===== config.mk =====
export PLATFORM = asap7
export DESIGN_NAME = clock_hms_counter_flat
export DESIGN_NICKNAME = d
export VERILOG_FILES = /design/src/rtl/clock_hms_counter_pkg.sv /design/src/rtl/clock_hms_counter_if.sv /design/src/rtl/clock_hms_counter_bcd_digit.sv /design/src/rtl/clock_hms_counter.sv /design/src/flat_wrapper.sv
export SDC_FILE = /design/constraint.sdc
export NUM_CORES = 1
export LEC_CHECK = 0
export ABC_AREA = 1
export BUFFER_PORTS_ARGS = -buffer_cell BUFx2_ASAP7_75t_R
export CAP_MARGIN = 30
export CORE_MARGIN = 2
export CORE_UTILIZATION = 45
export CORNER = BC
export DETAILED_ROUTE_END_ITERATION = 16
export PLACE_DENSITY_LB_ADDON = 0.1
export SETUP_SLACK_MARGIN = 40.0
export SLEW_MARGIN = 20
export SYNTH_ARGS = -nofsm -noshare
export SYNTH_HDL_FRONTEND = slang
export SYNTH_SLANG_ARGS = --single-unit

===== constraint.sdc =====
# times in ps, capacitances in fF
create_clock -name clk -period 200 [get_ports clk]
set_input_delay 10 -clock clk [delete_from_list [all_inputs] [get_ports clk]]
set_output_delay 10 -clock clk [all_outputs]
set_load 3 [all_outputs]

===== src/rtl/clock_hms_counter_pkg.sv =====
// ---------------------------------------------------------------------------
// clock_pkg
//   Constants and small helpers shared by the HH:MM:SS time-of-day counter.
//   DIGIT_W          : width of one BCD digit
//   SEC_TENS_MAX     : largest tens digit for seconds/minutes
//   ONES_MAX         : largest ones digit
//   MAX_HOUR_DEFAULT : default last hour before wrapping to 00 (24 h clock)
// ---------------------------------------------------------------------------
package clock_pkg;

    localparam int DIGIT_W          = 4;
    localparam int SEC_TENS_MAX     = 5;
    localparam int ONES_MAX         = 9;
    localparam int MAX_HOUR_DEFAULT = 23;

    typedef logic [DIGIT_W-1:0] bcd_t;

    // Tens digit of a small decimal constant, as a BCD digit.
    function automatic bcd_t tens_of(input int value);
        return bcd_t'(value / 10);
    endfunction

    // Ones digit of a small decimal constant, as a BCD digit.
    function automatic bcd_t ones_of(input int value);
        return bcd_t'(value % 10);
    endfunction

endpackage


===== src/rtl/clock_hms_counter_if.sv =====
// ---------------------------------------------------------------------------
// clock_hms_if
//   Bundles the control inputs and time-of-day outputs of clock_hms_counter.
//   Controls : sec_in (1 Hz square wave), run, clr, inc_min, inc_hr
//   Time     : hr_t/hr_o, min_t/min_o, sec_t/sec_o (BCD digits)
//   Pulses   : tick (one per sec_in rising edge), day_roll (midnight wrap)
//   master drives the controls and reads the time; slave is the counter.
// ---------------------------------------------------------------------------
interface clock_hms_if;
    import clock_pkg::*;

    logic sec_in;
    logic run;
    logic clr;
    logic inc_min;
    logic inc_hr;

    bcd_t hr_t;
    bcd_t hr_o;
    bcd_t min_t;
    bcd_t min_o;
    bcd_t sec_t;
    bcd_t sec_o;
    logic tick;
    logic day_roll;

    modport master (
        output sec_in, run, clr, inc_min, inc_hr,
        input  hr_t, hr_o, min_t, min_o, sec_t, sec_o, tick, day_roll
    );

    modport slave (
        input  sec_in, run, clr, inc_min, inc_hr,
        output hr_t, hr_o, min_t, min_o, sec_t, sec_o, tick, day_roll
    );

endinterface


===== src/rtl/clock_hms_counter_bcd_digit.sv =====
// ---------------------------------------------------------------------------
// bcd_digit
//   One registered BCD digit counting 0 .. MODULUS-1.
//   clk, reset : clock, asynchronous active-low reset
//   inc        : advance by one this cycle
//   clr        : synchronous clear to 0 (wins over inc)
//   wrap       : when incrementing, go to 0 regardless of value, no carry
//   value      : current digit (register)
//   carry      : combinational; high when this increment wraps naturally
// ---------------------------------------------------------------------------
module bcd_digit
    import clock_pkg::*;
#(
    parameter int MODULUS = ONES_MAX + 1
) (
    input  logic clk,
    input  logic reset,
    input  logic inc,
    input  logic clr,
    input  logic wrap,
    output bcd_t value,
    output logic carry
);

    localparam bcd_t TOP = bcd_t'(MODULUS - 1);

    bcd_t value_reg;

    always_ff @(posedge clk or negedge reset) begin
        if (!reset) begin
            value_reg <= '0;
        end else if (clr) begin
            value_reg <= '0;
        end else if (inc) begin
            if (wrap || value_reg == TOP) begin
                value_reg <= '0;
            end else begin
                value_reg <= value_reg + bcd_t'(1);
            end
        end
    end

    assign value = value_reg;
    // A forced wrap belongs to a multi-digit compare in the parent, so the
    // parent handles that case itself; only a natural 9->0 / 5->0 carries.
    assign carry = inc & ~clr & ~wrap & (value_reg == TOP);

endmodule


===== src/rtl/clock_hms_counter.sv =====
// ---------------------------------------------------------------------------
// clock_hms_counter
//   Time-of-day counter HH:MM:SS in BCD, fed by a 1 Hz square wave that is
//   already synchronous to clk.
//   clk      : system clock
//   reset    : asynchronous active-low reset
//   bus      : clock_hms_if.slave (controls in, BCD digits/pulses out)
//   MAX_HOUR : last hour before wrapping to 00 (1..23)
//   SEC_IN_INIT : reset value of the sec_in delay flop; 1 means a sec_in
//                 that is already high at reset release does not tick.
// Priority per cycle: clr, then inc_min/inc_hr, then counting a second.
// tick follows every sec_in rising edge whatever run/clr/inc are doing.
// ---------------------------------------------------------------------------
module clock_hms_counter
    import clock_pkg::*;
#(
    parameter int MAX_HOUR    = MAX_HOUR_DEFAULT,
    parameter bit SEC_IN_INIT = 1'b1
) (
    input  logic        clk,
    input  logic        reset,
    clock_hms_if.slave  bus
);

    localparam bcd_t HR_T_MAX = tens_of(MAX_HOUR);
    localparam bcd_t HR_O_MAX = ones_of(MAX_HOUR);

    // Digit index map for the generated digit array.
    localparam int D_SEC_O = 0;
    localparam int D_SEC_T = 1;
    localparam int D_MIN_O = 2;
    localparam int D_MIN_T = 3;
    localparam int D_HR_O  = 4;
    localparam int N_DIG   = 5;

    logic sec_d_reg;
    logic tick_reg;
    logic day_roll_reg;
    bcd_t hr_t_reg;

    logic sec_edge;
    logic set_active;
    logic count_sec;
    logic min_carry_to_hr;
    logic hr_inc;
    logic hr_at_max;

    bcd_t digit_val   [N_DIG];
    logic digit_inc   [N_DIG];
    logic digit_clr   [N_DIG];
    logic digit_wrap  [N_DIG];
    logic digit_carry [N_DIG];

    // ------------------------------------------------------------------
    // Rising-edge detect on the 1 Hz input
    // ------------------------------------------------------------------
    assign sec_edge   = bus.sec_in & ~sec_d_reg;
    assign set_active = bus.inc_min | bus.inc_hr;
    // A second that coincides with clr or a set pulse is not counted.
    assign count_sec  = sec_edge & bus.run & ~bus.clr & ~set_active;

    always_ff @(posedge clk or negedge reset) begin
        if (!reset) begin
            sec_d_reg <= SEC_IN_INIT;
            tick_reg  <= 1'b0;
        end else begin
            sec_d_reg <= bus.sec_in;
            tick_reg  <= sec_edge;
        end
    end

    // ------------------------------------------------------------------
    // Carry chain wiring
    // ------------------------------------------------------------------
    // Setting minutes never ripples into hours: the minute that wraps
    // 59 -> 00 under inc_min is a set, not elapsed time.
    assign min_carry_to_hr = digit_carry[D_MIN_T] & ~bus.inc_min;
    assign hr_inc          = min_carry_to_hr | bus.inc_hr;
    assign hr_at_max       = (hr_t_reg == HR_T_MAX) && (digit_val[D_HR_O] == HR_O_MAX);

    always_comb begin
        for (int i = 0; i < N_DIG; i++) begin
            digit_inc[i]  = 1'b0;
            digit_clr[i]  = bus.clr;
            digit_wrap[i] = 1'b0;
        end
        digit_inc[D_SEC_O]  = count_sec;
        digit_inc[D_SEC_T]  = digit_carry[D_SEC_O];
        // inc_min zeroes the seconds so a freshly set minute starts clean.
        digit_clr[D_SEC_O]  = bus.clr | bus.inc_min;
        digit_clr[D_SEC_T]  = bus.clr | bus.inc_min;
        digit_inc[D_MIN_O]  = digit_carry[D_SEC_T] | bus.inc_min;
        digit_inc[D_MIN_T]  = digit_carry[D_MIN_O];
        digit_inc[D_HR_O]   = hr_inc;
        // The hour ones digit wraps to 0 at MAX_HOUR even mid-decade (e.g. 23).
        digit_wrap[D_HR_O]  = hr_at_max;
    end

    generate
        for (genvar gi = 0; gi < N_DIG; gi++) begin : g_digit
            localparam int MOD = (gi == D_SEC_T || gi == D_MIN_T)
                                 ? (SEC_TENS_MAX + 1) : (ONES_MAX + 1);
            bcd_digit #(
                .MODULUS (MOD)
            ) u_digit (
                .clk   (clk),
                .reset (reset),
                .inc   (digit_inc[gi]),
                .clr   (digit_clr[gi]),
                .wrap  (digit_wrap[gi]),
                .value (digit_val[gi]),
                .carry (digit_carry[gi])
            );
        end
    endgenerate

    // ------------------------------------------------------------------
    // Hours tens digit and the midnight wrap
    // ------------------------------------------------------------------
    always_ff @(posedge clk or negedge reset) begin
        if (!reset) begin
            hr_t_reg     <= '0;
            day_roll_reg <= 1'b0;
        end else begin
            if (bus.clr) begin
                hr_t_reg <= '0;
            end else if (hr_inc && hr_at_max) begin
                hr_t_reg <= '0;
            end else if (digit_carry[D_HR_O]) begin
                hr_t_reg <= hr_t_reg + bcd_t'(1);
            end
            // Only elapsed time rolls the day; setting hours past MAX does not.
            day_roll_reg <= min_carry_to_hr & hr_at_max & ~bus.clr;
        end
    end

    // ------------------------------------------------------------------
    // Outputs (all register-driven)
    // ------------------------------------------------------------------
    assign bus.sec_o    = digit_val[D_SEC_O];
    assign bus.sec_t    = digit_val[D_SEC_T];
    assign bus.min_o    = digit_val[D_MIN_O];
    assign bus.min_t    = digit_val[D_MIN_T];
    assign bus.hr_o     = digit_val[D_HR_O];
    assign bus.hr_t     = hr_t_reg;
    assign bus.tick     = tick_reg;
    assign bus.day_roll = day_roll_reg;

endmodule


===== src/flat_wrapper.sv =====
// flat-port wrapper written by rule: the top's interface ports become plain ports
module clock_hms_counter_flat import clock_pkg::*;
#(
    parameter int MAX_HOUR    = MAX_HOUR_DEFAULT,
    parameter bit SEC_IN_INIT = 1'b1
)
  (clk, reset, bus_sec_in, bus_run, bus_clr, bus_inc_min, bus_inc_hr, bus_hr_t, bus_hr_o, bus_min_t, bus_min_o, bus_sec_t, bus_sec_o, bus_tick, bus_day_roll);
  clock_hms_if bus_i ();
  input  logic clk;
  input  logic reset;
  input wire logic [$bits(bus_i.sec_in)-1:0] bus_sec_in;
  input wire logic [$bits(bus_i.run)-1:0] bus_run;
  input wire logic [$bits(bus_i.clr)-1:0] bus_clr;
  input wire logic [$bits(bus_i.inc_min)-1:0] bus_inc_min;
  input wire logic [$bits(bus_i.inc_hr)-1:0] bus_inc_hr;
  output wire logic [$bits(bus_i.hr_t)-1:0] bus_hr_t;
  output wire logic [$bits(bus_i.hr_o)-1:0] bus_hr_o;
  output wire logic [$bits(bus_i.min_t)-1:0] bus_min_t;
  output wire logic [$bits(bus_i.min_o)-1:0] bus_min_o;
  output wire logic [$bits(bus_i.sec_t)-1:0] bus_sec_t;
  output wire logic [$bits(bus_i.sec_o)-1:0] bus_sec_o;
  output wire logic [$bits(bus_i.tick)-1:0] bus_tick;
  output wire logic [$bits(bus_i.day_roll)-1:0] bus_day_roll;
  assign bus_i.sec_in = bus_sec_in;
  assign bus_i.run = bus_run;
  assign bus_i.clr = bus_clr;
  assign bus_i.inc_min = bus_inc_min;
  assign bus_i.inc_hr = bus_inc_hr;
  assign bus_hr_t = bus_i.hr_t;
  assign bus_hr_o = bus_i.hr_o;
  assign bus_min_t = bus_i.min_t;
  assign bus_min_o = bus_i.min_o;
  assign bus_sec_t = bus_i.sec_t;
  assign bus_sec_o = bus_i.sec_o;
  assign bus_tick = bus_i.tick;
  assign bus_day_roll = bus_i.day_roll;
  clock_hms_counter #(.MAX_HOUR(MAX_HOUR), .SEC_IN_INIT(SEC_IN_INIT)) u_core (.clk(clk), .reset(reset), .bus(bus_i));
endmodule

# After elaboration in Yosys (flattened, before gate mapping)
# Index checks and enable logic that the tools add are counted.
[classes]
addsub = 6
multipliers = 0
div = 0
magnitude_cmp = 0
eq_ne = 7
n_shift = 0
muxes = 18
bitwise_logic = 28
n_reduce_logical = 9
[ops]
columns = ["cell", "count"]
rows = [
  ["$mux 4", 18],
  ["$add 4x1->4 const B", 6],
  ["$and 1x1->1", 18],
  ["$eq 4x4->1 const B", 3],
  ["$reduce_bool 2->1", 5],
  ["$eq 4x2->1 const B", 2],
  ["$eq 4x3->1 const B", 2],
  ["$not 1->1", 6],
  ["$or 1x1->1", 4],
  ["$reduce_bool 3->1", 1],
  ["$logic_and 1x1->1", 2],
  ["$logic_or 1x1->1", 1],
]
[totals]
regBits = 27
latch_bits = 0
ram_bits = 0
mem_bits_ro = 0
inputBits = 7
word_cells = 77
mem_count = 0

# Longest topological paths before layout
# Gate-level depths: netlist (run 1).
[depth]
word_depth = 22
mapped_depth = 10
depth_no_buf = 10

# Hierarchy
# Synthesis (run 1) repeated with hierarchy kept, for this count alone.
[hier_totals]
cells_unflattened = 232
area_unflattened_um2 = 30.093
[by_module_without_submodules]
columns = ["module", "n_inst", "cells_each", "area_per_inst_um2"]
rows = [
  ["bcd_digit", 5, 34, 4.505],
  ["clock_hms_counter", 1, 62, 7.567],
]

# Least setup slack after synthesis (run 1)
# No wires, ideal clock.
[synth_path]
path_kind = "reg-to-reg"
from = "register u_core.g_digit[3].u_digit.value_reg[1]"
to = "register u_core.g_digit[4].u_digit.value_reg[0]"
setup_ps = 14.6
arrival_time_ps = 182.7
required_time_ps = 185.4
path_slack_ps = 2.6
stages_incl_launch_ff = 9
n_path_buf = 0
path_cell_list = "DFFASRHQNx1 -> INVx1 -> NOR2x1 -> NAND2x1 -> NOR3x1 -> AOI21x1 -> NAND2x2 -> NAND2x1 -> AND2x2"
[synth_via]
elab_chain_cells = 5
[synth_rtl]
columns = ["item", "line_no", "source"]
rows = [
  ["from (decl)", "clock_hms_counter_bcd_digit.sv:27", "bcd_t value_reg;"],
  ["from (signal assigned)", "clock_hms_counter_bcd_digit.sv:38", "value_reg <= value_reg + bcd_t'(1);"],
  ["$eq 4x3->1", "clock_hms_counter_bcd_digit.sv:46", "assign carry = inc & ~clr & ~wrap & (value_reg == TOP);"],
  ["$and 1x1->1", "clock_hms_counter_bcd_digit.sv:46", ""],
  ["$and 1x1->1", "clock_hms_counter.sv:77", "assign min_carry_to_hr = digit_carry[D_MIN_T] & ~bus.inc_min;"],
  ["$or 1x1->1", "clock_hms_counter.sv:78", "assign hr_inc = min_carry_to_hr | bus.inc_hr;"],
  ["$reduce_bool 2->1 (no source line)", "n/a", ""],
  ["to (signal assigned)", "clock_hms_counter_bcd_digit.sv:38", ""],
  ["to (decl)", "clock_hms_counter_bcd_digit.sv:27", ""],
]
# No other way between the ends.
# A chain may end at the register's enable or synchronous reset.

# Worst setup path after layout (run 1)
[layout_path]
from = "register u_core.g_digit[1].u_digit.value_reg[2]"
to = "register u_core.g_digit[2].u_digit.value_reg[3]"
[layout_via]
elab_chain_cells = 4
[layout_rtl]
columns = ["item", "line_no", "source"]
rows = [
  ["from (decl)", "clock_hms_counter_bcd_digit.sv:27", ""],
  ["from (signal assigned)", "clock_hms_counter_bcd_digit.sv:38", ""],
  ["$eq 4x3->1", "clock_hms_counter_bcd_digit.sv:46", ""],
  ["$and 1x1->1", "clock_hms_counter_bcd_digit.sv:46", ""],
  ["$or 1x1->1", "clock_hms_counter.sv:92", "digit_inc[D_MIN_O] = digit_carry[D_SEC_T] | bus.inc_min;"],
  ["$reduce_bool 2->1 (no source line)", "n/a", ""],
  ["to (signal assigned)", "clock_hms_counter_bcd_digit.sv:38", ""],
  ["to (decl)", "clock_hms_counter_bcd_digit.sv:27", ""],
]
# No other way between the ends.

==> impl_metrics.ini, run 1 <==
[run_status]
status = completed

[floorplan]
core_area_sq_um = 58.0
die_h_um = 11.8
die-width_um = 11.8
initial_core_util_pct = 46.8
ios = 33
dieArea_sq_um = 138
rows = 28

[worst_setup_path]
path_buf_inv = 2
end_kind = flip-flop
cpLargestDelayFamily = flip-flops
crit_chain = INVx2 > NAND2x2 > NOR2x1 > NAND2x1 > NOR2x2 > BUFx6f > OAI21x1 > XOR2x2 > NOR2x1
critPathMaxFanout = 4
slowest_delay_ps = 57
cpMostUsedCell = NOR2x1
crit_path_start_kind = flip-flop
cp_slowest_cell = DFFASRHQNx1
worstSetupPathType = flip-flop to flip-flop
arrival_ps = 211
required_ps = 227

[yosys]
syn-instance-count = 216
synth.area.top_cells = DFFASRHQNx1, NAND2x1, NOR2x1, INVx1, OAI21x1
ys_ff_latch = 27
yosys.area.top_type = DFFASRHQNx1
yosysMostFrequentCell = NAND2x1
synth_warnings = 1
synth.cell_area_sq_um = 27.1
synth.distinct_cells = 27
yosysSeqAreaShare_pct = 37.7
yosysTopAreaCellShare_pct = 37.7
async_reset_ff_share_pct = 100
syn_area_per_cell_sq_um = 0.126
synthTopCellsByCount = NAND2x1, NOR2x1, INVx1, DFFASRHQNx1, AO21x1
synthFlopType = DFFASRHQNx1

[routing]
wl_m4_um = 46
drc = 0
dr_wl_m3_um = 277
drt-pass1-iter-count = 2
vias_per_cell = 5.59
routed_wl_um = 571
wire_per_inst_um = 1.51
ant_nets = 0
dr.first_iter.drc_count = 26
wl_m2_um = 234
vias = 2114

[timing]
skew_ps = 3.83
rsz0062_at_grt = yes
whs_ps = 2.18
slew_headroom_pct = 72.1
period_share_pct = 92.4
finalSetupTns_ps = 0
max_freq_mhz = 5410
slew_violations = 0
hold_viol = 0
setup_ws_ps = 15.1
finalCriticalPeriod_ps = 185
tightest_slew_ps = 89.4
setup_viol = 0

[clocking]
htree_num_levels = 1
clock_sinks = 27
clk_pin_slew_ps = 36
clkLatencyLatePin_ps = 39
clock_path_buffers = 2
root_buffer = BUFx2
numCtsBuffers = 3
cts_tree = done

[global_route]
grt_max_degree = 27
grt.total_usage_pct = 5.22
grt.overflow.total = 0
grt_pass1_vias = 2018
grt_first_pass_wirelength_um = 952

[finish]
nNetsFinal = 330
layout-drive-gt1-share_pct = 40.4
antenna-diode-count = 0
largest_register_ffs = 20
area_growth_pct = 36.0

[power]
power_density_nw_per_um2 = 18000
power.leakage_nw = 21.3
peakVddDrop_mv = 5.23

[placed_design]
dp_hpwl_um = 419
pre_cts_slack_ps = 9.67
globalplace.congestion = 0.564
port_buffers = 32

[hold_path]
worstHoldPathType = primary input to flip-flop

[run]
cap_viol_max_count = 0
## where the power goes
group          total [mW]  leakage, nW  internal, mW  switching (mW)
registers           0.215         2.83         0.185          0.0299
logic               0.358         18.3         0.163           0.196
clock network      0.0917        0.196        0.0244          0.0673
total               0.665         21.3         0.372           0.293
## worst reg2reg max path: stages, from the launching register on
cell and delay [ps]:
DFFASRHQNx1 57, INVx2 12, NAND2x2 11, NOR2x1 9, NAND2x1 13, NOR2x2 11, BUFx6f 16, OAI21x1 13
XOR2x2 24, NOR2x1 7
## cells by family after synthesis
| logic type | share of synthesized area (%) |
|---|---|
| AOI/OAI and AO/OA | 14.9 |
| xor gates and xnor gates | 3.54 |
| and+or+nand+nor | 36.4 |
| buffers and inverters | 7.36 |
| other | 0.161 |
| DFF | 37.7 |
## what timing repair did
| action | in CTS | in global routing |
|---|---|---|
| hold buffers | 9 | 0 |
| endpoints found under the hold margin | 30 | 0 |
| endpoints found under the setup margin | 23 | 24 |
| resized for setup | 4 | 2 |
| setup buffers | 24 | 7 |
| pin swaps | 14 | 12 |
## cell type report
class                   count  area, sq um
flip-flops and latches     27         10.2
inverters                  35         1.78
repair buffers             80         6.58
fillers                   345         21.0
tie cells                  27         1.18
multi-input cells         149         15.2
clock buffers               3        0.219
clock inverters             1       0.0875
well taps                  56         1.63
## per-layer routing
metal,GRT usage [%],part of all wire [%]
M7,0,0
M6,0,0
M5,0.985,2.3
M4,1.71,8.1
M3,10.4,49
M2,12.3,41
## placed cells by master, fill, tap and decap left out, types with 5 or more instances in the layout
master       instances
BUFx2               44
OA21x2               6
BUFx3               36
NOR2x1              31
INVx2               13
NAND2x2              6
AND3x1               6
TIEHIx1             27
AO21x1              11
OAI21x1             10
XOR2x2               5
DFFASRHQNx1         27
AOI21x1              8
INVx1               20
NAND2x1             44
NOR2x2               6
## stage by stage
stage	std cells	total power [mW]	utilization [%]	area (sq um)
after floorplan	242	0.463	-	28.6
after global placement	334	0.533	56.8	32.9
after detailed placement	334	0.534	56.8	32.9
after CTS	371	0.658	62.3	36.1
after global routing	378	0.693	63.7	36.9
final	378	0.665	63.7	36.9
## worst paths after layout
path / slack (ps) / cells after the start / start / endpoint
min in group asynchronous: 6 / 5 / reset / u_core.sec_d_reg$_DFF_PN1_
worst max-delay path: 15 / 9 / u_core.g_digit[1].u_digit.value[2]$_DFFE_PN0P_ / u_core.g_digit[2].u_digit.value[3]$_DFFE_PN0P_
worst max register to register: 15 / 9 / u_core.g_digit[1].u_digit.value[2]$_DFFE_PN0P_ / u_core.g_digit[2].u_digit.value[3]$_DFFE_PN0P_
worst min register to register: 46 / 1 / u_core.sec_d_reg$_DFF_PN1_ / u_core.bus.tick$_DFF_PN0_
max in group asynchronous: 152 / 5 / reset / u_core.g_digit[2].u_digit.value[1]$_DFFE_PN0P_
worst min-delay path: 2 / 4 / bus_sec_in / u_core.sec_d_reg$_DFF_PN1_
No activity file was read; power rests on OpenSTA's default activity.
==> inputs of run 2 (changes only) <==
--- a/config.mk
+++ b/config.mk
@@ -7,10 +7,11 @@
 export LEC_CHECK = 0
 export ABC_AREA = 1
 export BUFFER_PORTS_ARGS = -buffer_cell BUFx2_ASAP7_75t_R
-export CAP_MARGIN = 30
+export CAP_MARGIN = 20
 export CORE_MARGIN = 2
 export CORE_UTILIZATION = 45
 export CORNER = BC
+export CTS_BUF_LIST = BUFx8_ASAP7_75t_R
 export DETAILED_ROUTE_END_ITERATION = 16
 export PLACE_DENSITY_LB_ADDON = 0.1
 export SETUP_SLACK_MARGIN = 40.0
==> impl_metrics.ini, run 2 (synthesis results as in run 1) <==
[worst_setup_path]
arrival_ps = 203
worst_r2r_path_depth = 9
r2r_setup_slack_ps = 19
critPathMaxFanout = 4
crit_path_start_kind = flip-flop
rr_endpoint = u_core.bus.hr_t[0]$_DFFE_PN0P_
end_kind = flip-flop
worstSetupPathType = flip-flop to flip-flop
r2r_start = u_core.g_digit[1].u_digit.value[1]$_DFFE_PN0P_
required_ps = 222

[timing]
hold_viol = 0
finalCriticalPeriod_ps = 181
whs_ps = 8.97
setup_viol = 0
setup_ws_ps = 18.9
slew_headroom_pct = 71.8
period_share_pct = 90.6
finalSetupTns_ps = 0
slew_violations = 0
max_freq_mhz = 5520
rsz0062_at_grt = yes
skew_ps = 1.83
tightest_slew_ps = 90.3

[finish]
layout_common_cells = NAND2x1, BUFx2, BUFx3
area_growth_pct = 36.1
nNetsFinal = 326
fin_util_pct = 63.7
fill_cells = 342
layout.cells.most_common = NAND2x1
antenna-diode-count = 0
largest_register_ffs = 20
layout-drive-gt1-share_pct = 39.9

[clocking]
numCtsBuffers = 3
clkLatencyLatePin_ps = 36
cts_tree = done
clock_path_buffers = 2
root_buffer = BUFx8
clk_pin_slew_ps = 15
htree_num_levels = 1
clock_sinks = 27

[global_route]
grt.total_usage_pct = 5.05
grt_first_pass_wirelength_um = 921
grt.overflow.total = 0
grt_pass1_vias = 1961
grt_max_degree = 27

[routing]
ant_nets = 0
vias = 2096
dr.first_iter.drc_count = 25
wl_m2_um = 225
routed_wl_um = 547
wire_per_inst_um = 1.46
drt-pass1-iter-count = 2
vias_per_cell = 5.60
wl_m4_um = 43
dr_wl_m3_um = 263
drc = 0

[floorplan]
rows = 28
die-width_um = 11.8
dieArea_sq_um = 138
core_area_sq_um = 58.0
initial_core_util_pct = 46.8
ios = 33
die_h_um = 11.8

[placed_design]
dp_hpwl_um = 419
globalplace.congestion = 0.564
port_buffers = 32
pre_cts_slack_ps = 9.67

[power]
power_density_nw_per_um2 = 19300
power.leakage_nw = 21.4
peakVddDrop_mv = 4.88

[run_status]
status = completed

[run]
cap_viol_max_count = 0

[hold_path]
worstHoldPathType = primary input to async pin
run 2: routing by layer:
layer | vias to the layer above | share of wire (%) | GRT usage, %
M1 | 841 | - | -
M2 | 1139 | 41 | 12.0
M3 | 96 | 48 | 9.67
M4 | 20 | 7.9 | 1.66
M5 | 0 | 2.6 | 1.25
M6 | 0 | 0 | 0
M7 | - | 0 | 0
run 2: layout make-up:
type | instances | area (sq um) | share of cell area [%]
clock inverter | 1 | 0.0875 | 0.237
multi-input combinational | 149 | 15.2 | 41.2
sequential | 27 | 10.2 | 27.7
clock buffer | 3 | 0.525 | 1.42
inverter | 35 | 1.81 | 4.89
timing repair buffer | 76 | 6.25 | 16.9
tie | 27 | 1.18 | 3.20
tap | 56 | 1.63 | 4.42
run 2: worst max-delay path, stage by stage (launching register included):
cell and delay, ps:
DFFASRHQNx1 51, AND2x2 21, NAND2x1 8, NOR2x1 14
NAND2x2 14, OAI21x1 14, BUFx6f 17, AOI21x1 9
NAND2x1 8, NAND2x1 10
run 2: what timing repair did:
item | in CTS | in global routing
pin swaps | 11 | 9
hold endpoints to repair | 28 | 1
hold buffers | 6 | 1
endpoints found under the setup margin | 22 | 20
setup buffers | 20 | 9
gates resized for setup | 4 | 3
run 2: report_power, final:
group,internal [mW],total [mW],switching (mW),leakage [nW]
clock network,0.0716,0.141,0.0692,0.522
registers,0.186,0.217,0.0313,2.83
logic,0.161,0.355,0.194,18.0
run 2: metrics by stage:
| step | total power [mW] | cells | cell area [sq um] |
|---|---|---|---|
| 6_report | 0.713 | 374 | 36.9 |
| 5_1_grt | 0.743 | 374 | 36.9 |
| 4_1_cts | 0.704 | 364 | 35.9 |
| 3_5_place_dp | 0.534 | 334 | 32.9 |
| 3_3_place_gp | 0.533 | 334 | 32.9 |
| 2_1_floorplan | 0.463 | 242 | 28.6 |
run 2: worst max-delay path by stage:
stage,startpoint,to,slack [ps],cells after the start
detailed placement,u_core.g_digit[0].u_digit.value[3]$_DFFE_PN0P_,u_core.bus.hr_t[1]$_DFFE_PN0P_,10,8
global route,u_core.g_digit[0].u_digit.value[3]$_DFFE_PN0P_,u_core.g_digit[4].u_digit.value[0]$_DFFE_PN0P_,11,9
CTS,u_core.g_digit[1].u_digit.value[3]$_DFFE_PN0P_,u_core.g_digit[4].u_digit.value[0]$_DFFE_PN0P_,18,9
global placement,u_core.g_digit[1].u_digit.value[3]$_DFFE_PN0P_,u_core.bus.hr_t[1]$_DFFE_PN0P_,9,8
floorplan,u_core.g_digit[3].u_digit.value[1]$_DFFE_PN0P_,u_core.g_digit[4].u_digit.value[0]$_DFFE_PN0P_,15,8
finish,u_core.g_digit[1].u_digit.value[1]$_DFFE_PN0P_,u_core.bus.hr_t[0]$_DFFE_PN0P_,19,9
==> inputs of run 3 (changes only) <==
--- a/config.mk
+++ b/config.mk
@@ -8,7 +8,7 @@
 export ABC_AREA = 1
 export BUFFER_PORTS_ARGS = -buffer_cell BUFx2_ASAP7_75t_R
 export CAP_MARGIN = 20
-export CORE_MARGIN = 2
+export CORE_MARGIN = 1
 export CORE_UTILIZATION = 45
 export CORNER = BC
 export CTS_BUF_LIST = BUFx8_ASAP7_75t_R
==> impl_metrics.ini, run 3 (synthesis results as in run 1) <==
[run_status]
status = completed

[clocking]
htree_num_levels = 1
clk_pin_slew_ps = 15
clock_sinks = 27
numCtsBuffers = 3
clkLatencyLatePin_ps = 36
cts_tree = done
root_buffer = BUFx8
clock_path_buffers = 2

[worst_setup_path]
required_ps = 223
crit_path_start_kind = flip-flop
worstSetupPathType = flip-flop to flip-flop
crit_cells = 9
cpLargestDelayFamily = simple AND/OR/NAND/NOR gates
path_buf_inv = 2
worst_r2r_path_depth = 9
slowest_delay_ps = 53
critPathMaxFanout = 6
end_kind = flip-flop
cp_slowest_cell = DFFASRHQNx1
crit_chain = INVx2 > NAND2x1 > NOR2x1 > NAND2x1 > NOR2x2 > AOI21x1 > NAND2x2 > BUFx3 > OAI22x1
arrival_ps = 206
cpMostUsedCell = NAND2x1

[hold_path]
min_path_cells = 4
worstHoldPathType = primary input to flip-flop

[placed_design]
dp_hpwl_um = 377
dp.cells = 337
port_buffers = 32
globalplace.congestion = 0.536

[timing]
rsz0062_at_grt = yes
hold_viol = 0
finalCriticalPeriod_ps = 183
period_share_pct = 91.7
finalSetupTns_ps = 0
skew_ps = 2.69
tightest_slew_ps = 86.0
slew_headroom_pct = 73.1
setup_viol = 0
max_freq_mhz = 5450
slew_violations = 0

[finish]
fill_cells = 333
final_cells = 368
layout.cells.most_common = NAND2x1
area_growth_pct = 34.9
largest_register_ffs = 20
nNetsFinal = 320
layout-drive-gt1-share_pct = 39.7
antenna-diode-count = 0
layout_common_cells = NAND2x1, BUFx2, NOR2x1, BUFx3

[floorplan]
die-width_um = 9.77
initial_core_util_pct = 46.5
dieArea_sq_um = 95.4
rows = 28
die_h_um = 9.77
core_area_sq_um = 58.4
ios = 33

[routing]
wire_per_inst_um = 1.37
drc = 0
drt-pass1-iter-count = 2
vias_per_cell = 5.47
routed_wl_um = 503
vias = 2012
dr.first_iter.drc_count = 19
ant_nets = 0

[run]
cap_viol_max_count = 0

[power]
power_density_nw_per_um2 = 19300
power.leakage_nw = 20.7
peakVddDrop_mv = 5.06

[global_route]
grt_max_degree = 27
grt.total_usage_pct = 6.77
grt_first_pass_wirelength_um = 855
grt_pass1_vias = 1979
grt.overflow.total = 0
-- run 3: cell count changes in the layout (fill, tap and decap cells not counted), sizes merged --
cell,delta
BUF,-6
-- run 3: worst paths after layout --
check | slack, ps | startpoint | end
min reg2reg | 43 | u_core.g_digit[3].u_digit.value[2]$_DFFE_PN0P_ | u_core.g_digit[3].u_digit.value[2]$_DFFE_PN0P_
max reg2reg | 17 | u_core.g_digit[1].u_digit.value[0]$_DFFE_PN0P_ | u_core.g_digit[4].u_digit.value[3]$_DFFE_PN0P_
min in group asynchronous | 9 | reset | u_core.g_digit[0].u_digit.value[2]$_DFFE_PN0P_
max | 17 | u_core.g_digit[1].u_digit.value[0]$_DFFE_PN0P_ | u_core.g_digit[4].u_digit.value[3]$_DFFE_PN0P_
min | 1 | bus_inc_min | u_core.g_digit[2].u_digit.value[2]$_DFFE_PN0P_
max in group asynchronous | 146 | reset | u_core.g_digit[0].u_digit.value[3]$_DFFE_PN0P_
-- run 3: where the power goes --
part | total [mW] | switching [mW] | leakage, nW | internal [mW]
combinational | 0.351 | 0.191 | 17.4 | 0.160
sequential | 0.218 | 0.0317 | 2.83 | 0.186
clock | 0.137 | 0.0666 | 0.489 | 0.0701
total | 0.706 | 0.289 | 20.7 | 0.416
-- run 3: stage by stage --
stage	util (%)	power (mW)	hold WS, ps	worst slack, ps	instance area (sq um)
after floorplan	-	0.463	-15.8	14.9	28.6
after global placement	56.9	0.540	12.4	13.7	33.2
after detailed placement	56.9	0.540	12.4	11.1	33.2
after CTS	62.2	0.708	1.95	18.9	36.3
after global routing	62.7	0.732	3.07	8.77	36.6
final	62.7	0.706	1.50	16.5	36.6
-- run 3: what timing repair did --
item	4_1_cts	5_1_grt
endpoints found under the hold margin	28	0
setup endpoints to repair	23	23
resized for setup	6	4
hold buffers	6	0
setup buffers	20	1
pin swaps	22	13
-- run 3: layer usage --
layer  vias up  global-route usage [%]  routed length, um
M7           -                       0                  0
M6           0                       0                  0
M5           0                    2.15                 17
M4          23                    1.81                 26
M3          66                    13.9                253
M2        1094                    14.9                207
M1         829                       -                  -
-- run 3: tightest hold or removal path, stage by stage --
cell and delay [ps]:
BUFx2 13, INVx1 6, AO21x1 14, AOI21x1 7
-- run 3: final cells by class --
type,count,area (sq um),area share [%]
Sequential cell,27,10.2,28.0
Timing Repair Buffer,70,5.69,15.5
Clock buffer,3,0.525,1.43
Tap cell,56,1.63,4.46
Multi-Input combinational cell,149,15.5,42.4
Inverter,35,1.78,4.86
Clock inverter,1,0.0583,0.159
Tie cell,27,1.18,3.23
